===== src/rtl/nibble_serial_add_ctrl.sv =====
// rtl/nibble_serial_add_ctrl.sv - multi-precision add/subtract sequencer over a shared 4-bit adder slice
//
// Purpose: latches two 4*WORDS-bit operands and walks them through a single
// 4-bit adder slice, one nibble per clock (LSB nibble first), chaining the
// carry through a register. The full-width result is published together with
// a one-cycle Done pulse.
//
// Ports:
//   Clock        rising-edge clock
//   Reset        synchronous, active-high reset
//   Start        request, accepted when Ready=1
//   Subtract     1 = A - B - InputCarry, 0 = A + B + InputCarry (sampled on accept)
//   InputA       operand A (sampled on accept)
//   InputB       operand B (sampled on accept)
//   InputCarry   carry-in / borrow-in (sampled on accept)
//   Ready        block can accept Start this cycle
//   Busy         operation in progress
//   Done         one-cycle pulse, result valid
//   Output       result, held until the next Done
//   OutputCarry  final carry-out (subtract: 1 = no borrow)
//   Overflow     two's-complement signed overflow of the full-width result

// 4-bit ripple slice shared by every nibble of the operation.
module nibbleAdderSlice (
    input  logic [3:0] a,
    input  logic [3:0] b,
    input  logic       carryIn,
    output logic [3:0] sum,
    output logic       carryOut
);
    assign {carryOut, sum} = {1'b0, a} + {1'b0, b} + {4'b0000, carryIn};
endmodule

module nibble_serial_add_ctrl #(
    parameter int WORDS = 4
) (
    input  logic                 Clock,
    input  logic                 Reset,
    input  logic                 Start,
    input  logic                 Subtract,
    input  logic [4*WORDS-1:0]   InputA,
    input  logic [4*WORDS-1:0]   InputB,
    input  logic                 InputCarry,
    output logic                 Ready,
    output logic                 Busy,
    output logic                 Done,
    output logic [4*WORDS-1:0]   Output,
    output logic                 OutputCarry,
    output logic                 Overflow
);
    localparam int WIDTH = 4 * WORDS;
    // A one-nibble operand still needs a 1-bit index register.
    localparam int IDXW = (WORDS > 1) ? $clog2(WORDS) : 1;
    localparam logic [IDXW-1:0] lastIndex = IDXW'(WORDS - 1);

    typedef enum logic [1:0] {
        StIdle,
        StRun,
        StDone
    } stateType;

    stateType           state;
    logic [IDXW-1:0]    nibbleIndex;
    logic               carry;
    logic [WIDTH-1:0]   opA;
    logic [WIDTH-1:0]   opB;      // already inverted for subtract
    logic [WIDTH-1:0]   acc;

    logic [3:0]         sliceA;
    logic [3:0]         sliceB;
    logic [3:0]         sliceSum;
    logic               sliceCarry;
    logic [WIDTH-1:0]   nextAcc;

    // Nibble select and accumulator merge use constant part-selects so no
    // out-of-range index can be formed for any WORDS value.
    always_comb begin
        sliceA = 4'h0;
        sliceB = 4'h0;
        for (int i = 0; i < WORDS; i++) begin
            if (nibbleIndex == IDXW'(i)) begin
                sliceA = opA[i*4 +: 4];
                sliceB = opB[i*4 +: 4];
            end
        end
    end

    nibbleAdderSlice slice (
        .a        (sliceA),
        .b        (sliceB),
        .carryIn  (carry),
        .sum      (sliceSum),
        .carryOut (sliceCarry)
    );

    always_comb begin
        nextAcc = acc;
        for (int i = 0; i < WORDS; i++) begin
            if (nibbleIndex == IDXW'(i)) begin
                nextAcc[i*4 +: 4] = sliceSum;
            end
        end
    end

    always_ff @(posedge Clock) begin
        if (Reset) begin
            state       <= StIdle;
            nibbleIndex <= '0;
            carry       <= 1'b0;
            opA         <= '0;
            opB         <= '0;
            acc         <= '0;
            Output      <= '0;
            OutputCarry <= 1'b0;
            Overflow    <= 1'b0;
            Ready       <= 1'b1;
            Busy        <= 1'b0;
            Done        <= 1'b0;
        end else begin
            case (state)
                StIdle, StDone: begin
                    Done <= 1'b0;
                    if (Start) begin
                        // Subtract is A + ~B + 1 with the borrow-in folded into the carry.
                        opA         <= InputA;
                        opB         <= Subtract ? ~InputB : InputB;
                        carry       <= InputCarry ^ Subtract;
                        nibbleIndex <= '0;
                        acc         <= '0;
                        state       <= StRun;
                        Ready       <= 1'b0;
                        Busy        <= 1'b1;
                    end else begin
                        state <= StIdle;
                        Ready <= 1'b1;
                        Busy  <= 1'b0;
                    end
                end
                StRun: begin
                    acc         <= nextAcc;
                    carry       <= sliceCarry;
                    nibbleIndex <= nibbleIndex + 1'b1;
                    if (nibbleIndex == lastIndex) begin
                        Output      <= nextAcc;
                        OutputCarry <= sliceCarry;
                        // Signed overflow uses the effective (possibly inverted) B.
                        Overflow    <= (opA[WIDTH-1] == opB[WIDTH-1]) &&
                                       (nextAcc[WIDTH-1] != opA[WIDTH-1]);
                        state       <= StDone;
                        Ready       <= 1'b1;
                        Busy        <= 1'b0;
                        Done        <= 1'b1;
                    end
                end
                default: begin
                    state <= StIdle;
                    Ready <= 1'b1;
                    Busy  <= 1'b0;
                    Done  <= 1'b0;
                end
            endcase
        end
    end
endmodule


===== config.mk =====
export PLATFORM = ihp-sg13g2
export DESIGN_NAME = nibble_serial_add_ctrl
export DESIGN_NICKNAME = d
export VERILOG_FILES = /design/src/rtl/nibble_serial_add_ctrl.sv
export SDC_FILE = /design/constraint.sdc
export NUM_CORES = 1
export LEC_CHECK = 0
export ABC_CLOCK_PERIOD_IN_PS = 1800
export BUFFER_PORTS_ARGS = -buffer_cell sg13g2_buf_4
export CAP_MARGIN = 20
export CELL_PAD_IN_SITES_DETAIL_PLACEMENT = 1
export CELL_PAD_IN_SITES_GLOBAL_PLACEMENT = 1
export CORE_ASPECT_RATIO = 1.4
export CORE_MARGIN = 22
export CORE_UTILIZATION = 45
export DETAILED_ROUTE_END_ITERATION = 8
export GPL_TIMING_DRIVEN = 0
export PLACE_DENSITY = 0.88
export SLEW_MARGIN = 20
export SYNTH_ARGS = -nofsm -noshare
export SYNTH_HDL_FRONTEND = slang
export SYNTH_SLANG_ARGS = --single-unit

===== constraint.sdc =====
create_clock -name Clock -period 1.8 [get_ports Clock]
set_input_delay 0.18 -clock Clock [delete_from_list [all_inputs] [get_ports Clock]]
set_output_delay 0.18 -clock Clock [all_outputs]
set_load 0.05 [all_outputs]

==> results.ini, run 1 <==
[place]
dpl.cell_count=518
place_worst_setup_slack_ns=-0.272
gp_congestion=0.513
portBuffers=56
dpl_cell_area_um2=7870
dp_hpwl_um=11900

[timing]
finalSetupTns_ns=0
finClkSkew_ns=0.00275
finalCritPeriodShare=0.962
grt_setup_unrepaired=no
drv_fanout=1
worstMarginPinSlew_ns=0.322
finalMaxSlewViolations=0
setup_violations=0
fmax_mhz=577
fin_ws_ns=0.0682
finalHoldViolCount=0
worst_hold_slack_ns=0.0590
max_slew_margin=0.872
min_period_ns=1.73

[detailed_routing]
num_vias=3099
wirelength_um=15100
drt_iter0_drc=218
drc=0
wl_per_cell_um=27.3
ant_nets=0
drtPass1Iterations=4
viasPerCell=5.62

[synth]
synthTopCellsByArea=dfrbpq_1 (53%), nand2_1 (8.3%), a21oi_1 (6.9%)
netlist_area_um2=6410
synth_top_area_share=0.528
syn_avg_cell_area_um2=17.2
ys_types=29
yosysMostFrequentCell=nand2_1
yosys-top-cells-count=nand2_1 (73), dfrbpq_1 (69), a21oi_1 (49)
synthFlopType=dfrbpq_1
yosysWarnings=1
ys_seq_area_frac=0.528
yosys.area.top_type=dfrbpq_1
syn_inst=373
yosys_register_bits=69

[floorplanning]
num_rows=37
start_util=0.457
die-area_um2=26800
tap-cell-count=0
ios=58
core-area_um2=14000
die_w_um=145
die_h_um=185

[cells_and_area]
antenna-diode-count=0
nFillCells=920
num-nets-final=579
final_util=0.623
stdcell_count=551
final_cell_area_um2=8740
area_growth_pct=36.4
drive_above_1_share=0.162

[clocking]
htree_num_levels=4
cts_tree=done
cts_buffer_depth=2
cts.clk_slew.worst_paths_ns=0.03
cts_inserted_buffers=17
insertion_delay_ns=0.29
root_buffer=buf_8
clock-sinks=69

[hold_path]
hold_path_class=input port to register
hold_depth=3
holdPathEnd=opA[1]
min-delay-start=InputA[1]

[pwr]
vdd_ir_drop_max_v=0.00748
p_leak_nw=331
power_mw=4.46
powerDensity_nw_per_um2=511

[grt]
grt_pass1_vias=3236
grt-ovfl-total=0
grt_first_pass_wirelength_um=23100
grt_use_total=0.0802
grt_max_degree=17
antenna_found_initial=0

[setup_path]
arrival_ns=1.90
reg2reg_depth=9
startpoint_type=register
path_max_fanout=8
reg2reg_from=nibbleIndex[0]
worstSetupEndpointType=register
path_class=register to register
r2r_slack_ns=0.07
r2r-end=acc[10]
required_ns=1.97

[status]
outcome=complete, but fails checks
violations=fanout limit

[flow_run]
maxCapViolations=0

==> worst max-delay path by stage <==
| stage | slack [ns] | endpoint | start |
|---|---|---|---|
| after floorplan | 0.42 | Overflow | nibbleIndex[0] |
| after global placement | 0.16 | acc[11] | nibbleIndex[0] |
| after detailed placement | -0.27 | Output[6] | nibbleIndex[1] |
| after CTS | 0.02 | Output[11] | nibbleIndex[1] |
| after global routing | 0.01 | acc[10] | nibbleIndex[0] |
| final | 0.07 | acc[10] | nibbleIndex[0] |
==> critical path, stage by stage (launching register included) <==
cell and delay, ns:
dfrbpq_1 0.21, buf_16 0.10, buf_16 0.07, buf_2 0.14
mux4_1 0.34, buf_1 0.11, xnor2_1 0.26, nand4_1 0.18
mux2_1 0.16, nand2_1 0.04
==> metal layers <==
layer   global-route usage  share of wire  vias up  routed length, um
Metal1                   -              -     1607                  -
Metal2               0.236           0.58     1380               8790
Metal3              0.0994           0.35      108               5220
Metal4             0.00548          0.066        4                994
Metal5                   0         0.0028        -                 42
==> flip-flops by register name, indices dropped and copies added (netlist names) <==
| register | cells |
|---|---|
| Ready | 1 |
| OutputCarry | 1 |
| Output | 16 |
| opA | 16 |
| acc | 12 |
| carry | 1 |
| Done | 1 |
| nibbleIndex | 2 |
| Overflow | 1 |
| opB | 16 |
| state | 2 |
==> placed cells by master, fill, tap and decap left out, types with 19 or more instances in the layout <==
cell type and count:
dfrbpq_1 69, buf_1 41, buf_4 62, nand2_1 73, nor2_1 39, xor2_1 19
nor3_1 20, tiehi 69, nand3_1 20, a21oi_1 49
==> power breakdown <==
part           switching (mW)  total (mW)  internal [mW]
registers              0.0258        2.18           2.16
clock network           0.548        1.89           1.35
logic                   0.217       0.384          0.168
==> logic make-up after synthesis <==
logic type,synth area share
compound gates,0.0889
xor+xnor,0.0566
buf+inv,0.0515
flops,0.528
mux,0.0504
other cells,0.00113
simple gates,0.224
==> layout make-up <==
cell class	count	area [um2]	share of cell area
Sequential cell	69	3380	0.387
Multi-Input combinational cell	271	2690	0.308
Timing Repair Buffer	82	1030	0.117
Clock buffer	17	749	0.0858
Tie cell	69	501	0.0573
Buffer	28	308	0.0353
Clock inverter	11	59.9	0.00685
Inverter	4	21.8	0.00249
==> timing repair <==
action                                  4_1_cts  5_1_grt
pin swaps                                     2        2
endpoints found under the setup margin       15       11
setup buffers                                 3        2
gates resized for setup                       5        3
hold buffers                                  0        0
Note: power is estimated with default switching activity, not from simulation.
==> inputs of run 2 (changes only) <==
MAX_ROUTING_LAYER = Metal4   (was default)
==> results.ini, run 2 (same netlist as run 1, synthesis figures left out) <==
[detailed_routing]
wl_per_cell_um=27.4  ; +0.15%
num_vias=3095  ; -0.13%
drc=0  ; unchanged
drt_iter0_drc=203  ; -6.9%
drtPass1Iterations=4  ; unchanged
top_signal_layer_used=Metal4
viasPerCell=5.61  ; -0.31%
route.metal4.wl_um=694  ; -30%
metal2Wirelength_um=9130  ; +3.9%
metal3_length_um=5270  ; +1.0%
wirelength_um=15100  ; +0.33%
ant_nets=0  ; unchanged

[timing]
finalMaxSlewViolations=0  ; unchanged
fmax_mhz=573  ; -0.70%
worstMarginPinSlew_ns=0.342  ; +0.0197 ns
min_period_ns=1.74  ; +0.0122 ns
setup_violations=0  ; unchanged
fin_ws_ns=0.0560  ; -0.0122 ns
finalHoldViolCount=0  ; unchanged
drv_fanout=1  ; unchanged
max_slew_margin=0.864  ; -0.00784
finalCritPeriodShare=0.969  ; +0.00679
finClkSkew_ns=0.00863  ; +0.00588 ns

[floorplanning]
start_util=0.457  ; unchanged
die_h_um=185  ; unchanged
core-area_um2=14000  ; unchanged
tap-cell-count=0  ; unchanged
num_rows=37  ; unchanged
die-area_um2=26800  ; unchanged
ios=58  ; unchanged
die_w_um=145  ; unchanged

[cells_and_area]
antenna-diode-count=0  ; unchanged
seq_area_um2=3380  ; unchanged
num-nets-final=580  ; +0.17%
nFillCells=921  ; +0.11%
area_growth_pct=36.5  ; about the same
layout_common_cells=nand2_1 (73), dfrbpq_1 (69), tiehi (69), buf_4 (62), a21oi_1 (49)
multi_input_area_um2=2690  ; unchanged
final_common_cell=nand2_1
top_regs=Output: 16 flops, opA: 16 flops, opB: 16 flops
drive_above_1_share=0.161  ; -0.000293

[clocking]
cts.clk_slew.worst_paths_ns=0.03  ; about the same
cts_inserted_buffers=17  ; unchanged
root_buffer=buf_8
insertion_delay_ns=0.30  ; about the same
cts_tree=done
holdBufCountCts=0  ; unchanged
clock-sinks=69  ; unchanged
htree_num_levels=4  ; unchanged
cts_buffer_depth=2  ; unchanged

[setup_path]
startpoint_type=register
arrival_ns=1.92  ; +0.02 ns
worstSetupEndpointType=register
required_ns=1.97  ; about the same
path_max_fanout=8  ; unchanged
path_class=register to register

[grt]
grt_use_total=0.112  ; +0.0322
antenna_found_initial=0  ; unchanged
grt_first_pass_wirelength_um=23100  ; +0.31%
grt_max_degree=17  ; unchanged
grt_pass1_vias=3266  ; +0.93%
grt-ovfl-total=0  ; unchanged

[pwr]
power_mw=4.46  ; about the same
p_leak_nw=330  ; -0.20%
powerDensity_nw_per_um2=510  ; about the same
vdd_ir_drop_max_v=0.00745  ; -0.41%

[place]
place_worst_setup_slack_ns=-0.272  ; unchanged
gp_congestion=0.635  ; +24%
dp_hpwl_um=11900  ; unchanged
portBuffers=56  ; unchanged

[status]
violations=fanout limit
outcome=complete, but fails checks

[hold_path]
hold_path_class=input port to register

[flow_run]
maxCapViolations=0  ; unchanged

==> run 2: cell types whose count changed in the layout (fill, tap and decap cells not counted), sizes merged <==
cell  delta
buf      +1
==> run 2: worst paths after layout <==
| path | startpoint | to | slack (ns) | cells after the start |
|---|---|---|---|---|
| setup reg to reg | nibbleIndex[0] | acc[10] | 0.06 | 9 |
| hold / removal | InputA[1] | opA[1] | 0.05 | 3 |
| hold reg to reg | acc[7] | Output[7] | 0.29 | 2 |
| setup / recovery | nibbleIndex[0] | acc[10] | 0.06 | 9 |
==> run 2: through the flow <==
step | utilization | area, um2 | hold WS (ns) | cells | setup TNS [ns]
floorplan | - | 6900 | 0.267 | 441 | 0
global placement | 0.550 | 7710 | 0.281 | 497 | 0
detailed placement | 0.561 | 7870 | 0.285 | 518 | -2.64
CTS | 0.621 | 8710 | 0.0415 | 549 | 0
global route | 0.623 | 8750 | 0.0295 | 552 | -0.00167
finish | 0.623 | 8750 | 0.0518 | 552 | 0
==> run 2: timing repair <==
item	CTS	global route
resized for setup	5	3
endpoints found under the setup margin	15	10
setup buffers	3	3
pin swaps	2	1
==> run 2: critical path, cell delays in order (launching register included) <==
cell and delay, ns:
dfrbpq_1 0.21, buf_16 0.10, buf_16 0.07, buf_2 0.14
mux4_1 0.34, buf_1 0.11, xnor2_1 0.26, nand4_1 0.18
mux2_1 0.16, nand2_1 0.05
==> run 2: layout make-up <==
type,instances,share of cell area
Sequential cell,69,0.387
Inverter,4,0.00249
Timing Repair Buffer,83,0.118
Clock buffer,17,0.0857
Clock inverter,11,0.00685
Buffer,28,0.0353
Multi-Input combinational cell,271,0.308
Tie cell,69,0.0573
==> run 2: layer usage <==
metal   GRT usage  vias to the layer above
Metal2      0.237                     1403
Metal5          -                        -
Metal1          -                     1614
Metal4    0.00548                        0
Metal3     0.0992                       78
==> run 2: power by group <==
part,internal [mW],switching [mW]
Sequential,2.16,0.0257
Combinational,0.168,0.219
Clock,1.35,0.548
Total,3.67,0.792
==> inputs of run 3 (changes only) <==
CORE_UTILIZATION = 46   (was 45)
CTS_BUF_LIST = sg13g2_buf_2   (was default)
PLACE_DENSITY = 0.89   (was 0.88)
==> results.ini, run 3 (same netlist as run 1, synthesis figures left out) <==
[clocking]
htree_num_levels=4  ; unchanged
cts_buffer_depth=2  ; unchanged
root_buffer=buf_2
cts_tree=done
clock-sinks=69  ; unchanged
cts.clk_slew.worst_paths_ns=0.06  ; +0.03 ns
cts_inserted_buffers=17  ; unchanged
insertion_delay_ns=0.34  ; +0.04 ns

[place]
gp_congestion=0.631  ; -0.57%
portBuffers=56  ; unchanged
dpl_cell_area_um2=7870  ; unchanged
dpl.cell_count=518  ; unchanged
dp_hpwl_um=11800  ; -1.1%
place_worst_setup_slack_ns=-0.281  ; -0.00937 ns

[floorplanning]
ios=58  ; unchanged
tap-cell-count=0  ; unchanged
die_w_um=144  ; -0.76%
core-area_um2=13500  ; -3.6%
die-area_um2=26400  ; -1.6%
start_util=0.474  ; +0.0172
die_h_um=184  ; -0.83%
num_rows=36  ; -2.7%

[cells_and_area]
layout_common_cells=nand2_1 (73), dfrbpq_1 (69), tiehi (69), buf_4 (62), a21oi_1 (49)
num-nets-final=598  ; +3.1%
area_growth_pct=31.5
seq_area_um2=3380  ; unchanged
nFillCells=930  ; +0.98%
final_util=0.623  ; about the same
multi_input_area_um2=2690  ; unchanged
drive_above_1_share=0.156  ; -0.00509
top_regs=Output: 16 flops, opA: 16 flops, opB: 16 flops
final_common_cell=nand2_1
final_cell_area_um2=8430  ; -3.7%
stdcell_count=570  ; +3.3%
antenna-diode-count=0  ; unchanged

[detailed_routing]
wirelength_um=15000  ; -0.99%
viasPerCell=5.63  ; +0.44%
ant_nets=0  ; unchanged
wl_per_cell_um=26.2  ; -4.1%
num_vias=3210  ; +3.7%
drt_iter0_drc=208  ; +2.5%
drc=0  ; unchanged
drtPass1Iterations=4  ; unchanged

[grt]
grt_use_total=0.112  ; about the same
grt-ovfl-total=0  ; unchanged
grt_max_degree=17  ; unchanged
antenna_found_initial=0  ; unchanged
grt_first_pass_wirelength_um=23100  ; about the same
grt_pass1_vias=3320  ; +1.7%

[timing]
drv_fanout=1  ; unchanged
min_period_ns=1.70  ; -0.0478 ns
grt_setup_unrepaired=no
setup_violations=0  ; unchanged
finalMaxSlewViolations=0  ; unchanged
finalCritPeriodShare=0.942  ; -0.0266
finClkSkew_ns=0.0111  ; +0.00245 ns
finalHoldViolCount=0  ; unchanged
fmax_mhz=590  ; +2.8%
max_slew_margin=0.864  ; about the same
worstMarginPinSlew_ns=0.341  ; -0.000717 ns
fin_ws_ns=0.104  ; +0.0478 ns

[flow_run]
maxCapViolations=0  ; unchanged

[setup_path]
arrival_ns=1.91  ; about the same
startpoint_type=register
worstSetupEndpointType=register
path_class=register to register
required_ns=2.02  ; +0.05 ns
path_max_fanout=8  ; unchanged

[hold_path]
hold_path_class=input port to register

[pwr]
power_mw=3.14  ; -30%
powerDensity_nw_per_um2=372  ; -27%
vdd_ir_drop_max_v=0.00307  ; -59%
p_leak_nw=299  ; -9.4%

[status]
outcome=complete, but fails checks
violations=fanout limit

-- run 3: cell count changes in the layout (fill, tap and decap cells not counted), sizes merged --
cell / change
buf: +2
dlygate4sd3: +16
-- run 3: per-layer routing --
metal	GRT usage	wire [um]
Metal2	0.236	8970
Metal4	0.00420	823
Metal5	-	0
Metal3	0.0999	5160
-- run 3: through the flow --
step                      TNS (ns)  hold WS [ns]
after global routing             0       0.00363
after global placement           0         0.280
final                            0        0.0692
after CTS                        0       0.00272
after detailed placement     -2.58         0.283
after floorplan                  0         0.267
-- run 3: repair_timing --
item,CTS,global route
setup buffers,5,3
hold buffers,13,3
endpoints found under the hold margin,13,3
endpoints found under the setup margin,17,12
resized for setup,6,2
pin swaps,2,2
-- run 3: report_power, final --
| part | switching, mW | internal, mW | total (mW) |
|---|---|---|---|
| Sequential | 0.0252 | 2.14 | 2.16 |
| Clock | 0.358 | 0.202 | 0.560 |
| Combinational | 0.224 | 0.188 | 0.412 |
-- run 3: final timing paths --
check / start / end / slack [ns] / cells after the start
hold / removal: InputB[2] / opB[2] / 0.07 / 4
setup reg to reg: nibbleIndex[0] / acc[2] / 0.10 / 9
hold reg to reg: acc[1] / Output[1] / 0.30 / 2
setup / recovery: nibbleIndex[0] / acc[2] / 0.10 / 9
-- run 3: critical path, cell delays in order (launching register included) --
cell and delay (ns):
dfrbpq_1 0.22, buf_16 0.10, buf_16 0.07, buf_4 0.12, mux4_1 0.32, nor2_2 0.09
or3_1 0.17, nand2_1 0.19, or4_1 0.24, nand3_1 0.05
-- run 3: cell type report --
| cell class | count | share of cell area |
|---|---|---|
| multi-input cells | 271 | 0.320 |
| tie cells | 69 | 0.0594 |
| inverters | 4 | 0.00258 |
| flip-flops and latches | 69 | 0.401 |
| clock buffers | 17 | 0.0183 |
| clock inverters | 11 | 0.00711 |
| repair buffers | 101 | 0.155 |
| plain buffers | 28 | 0.0366 |
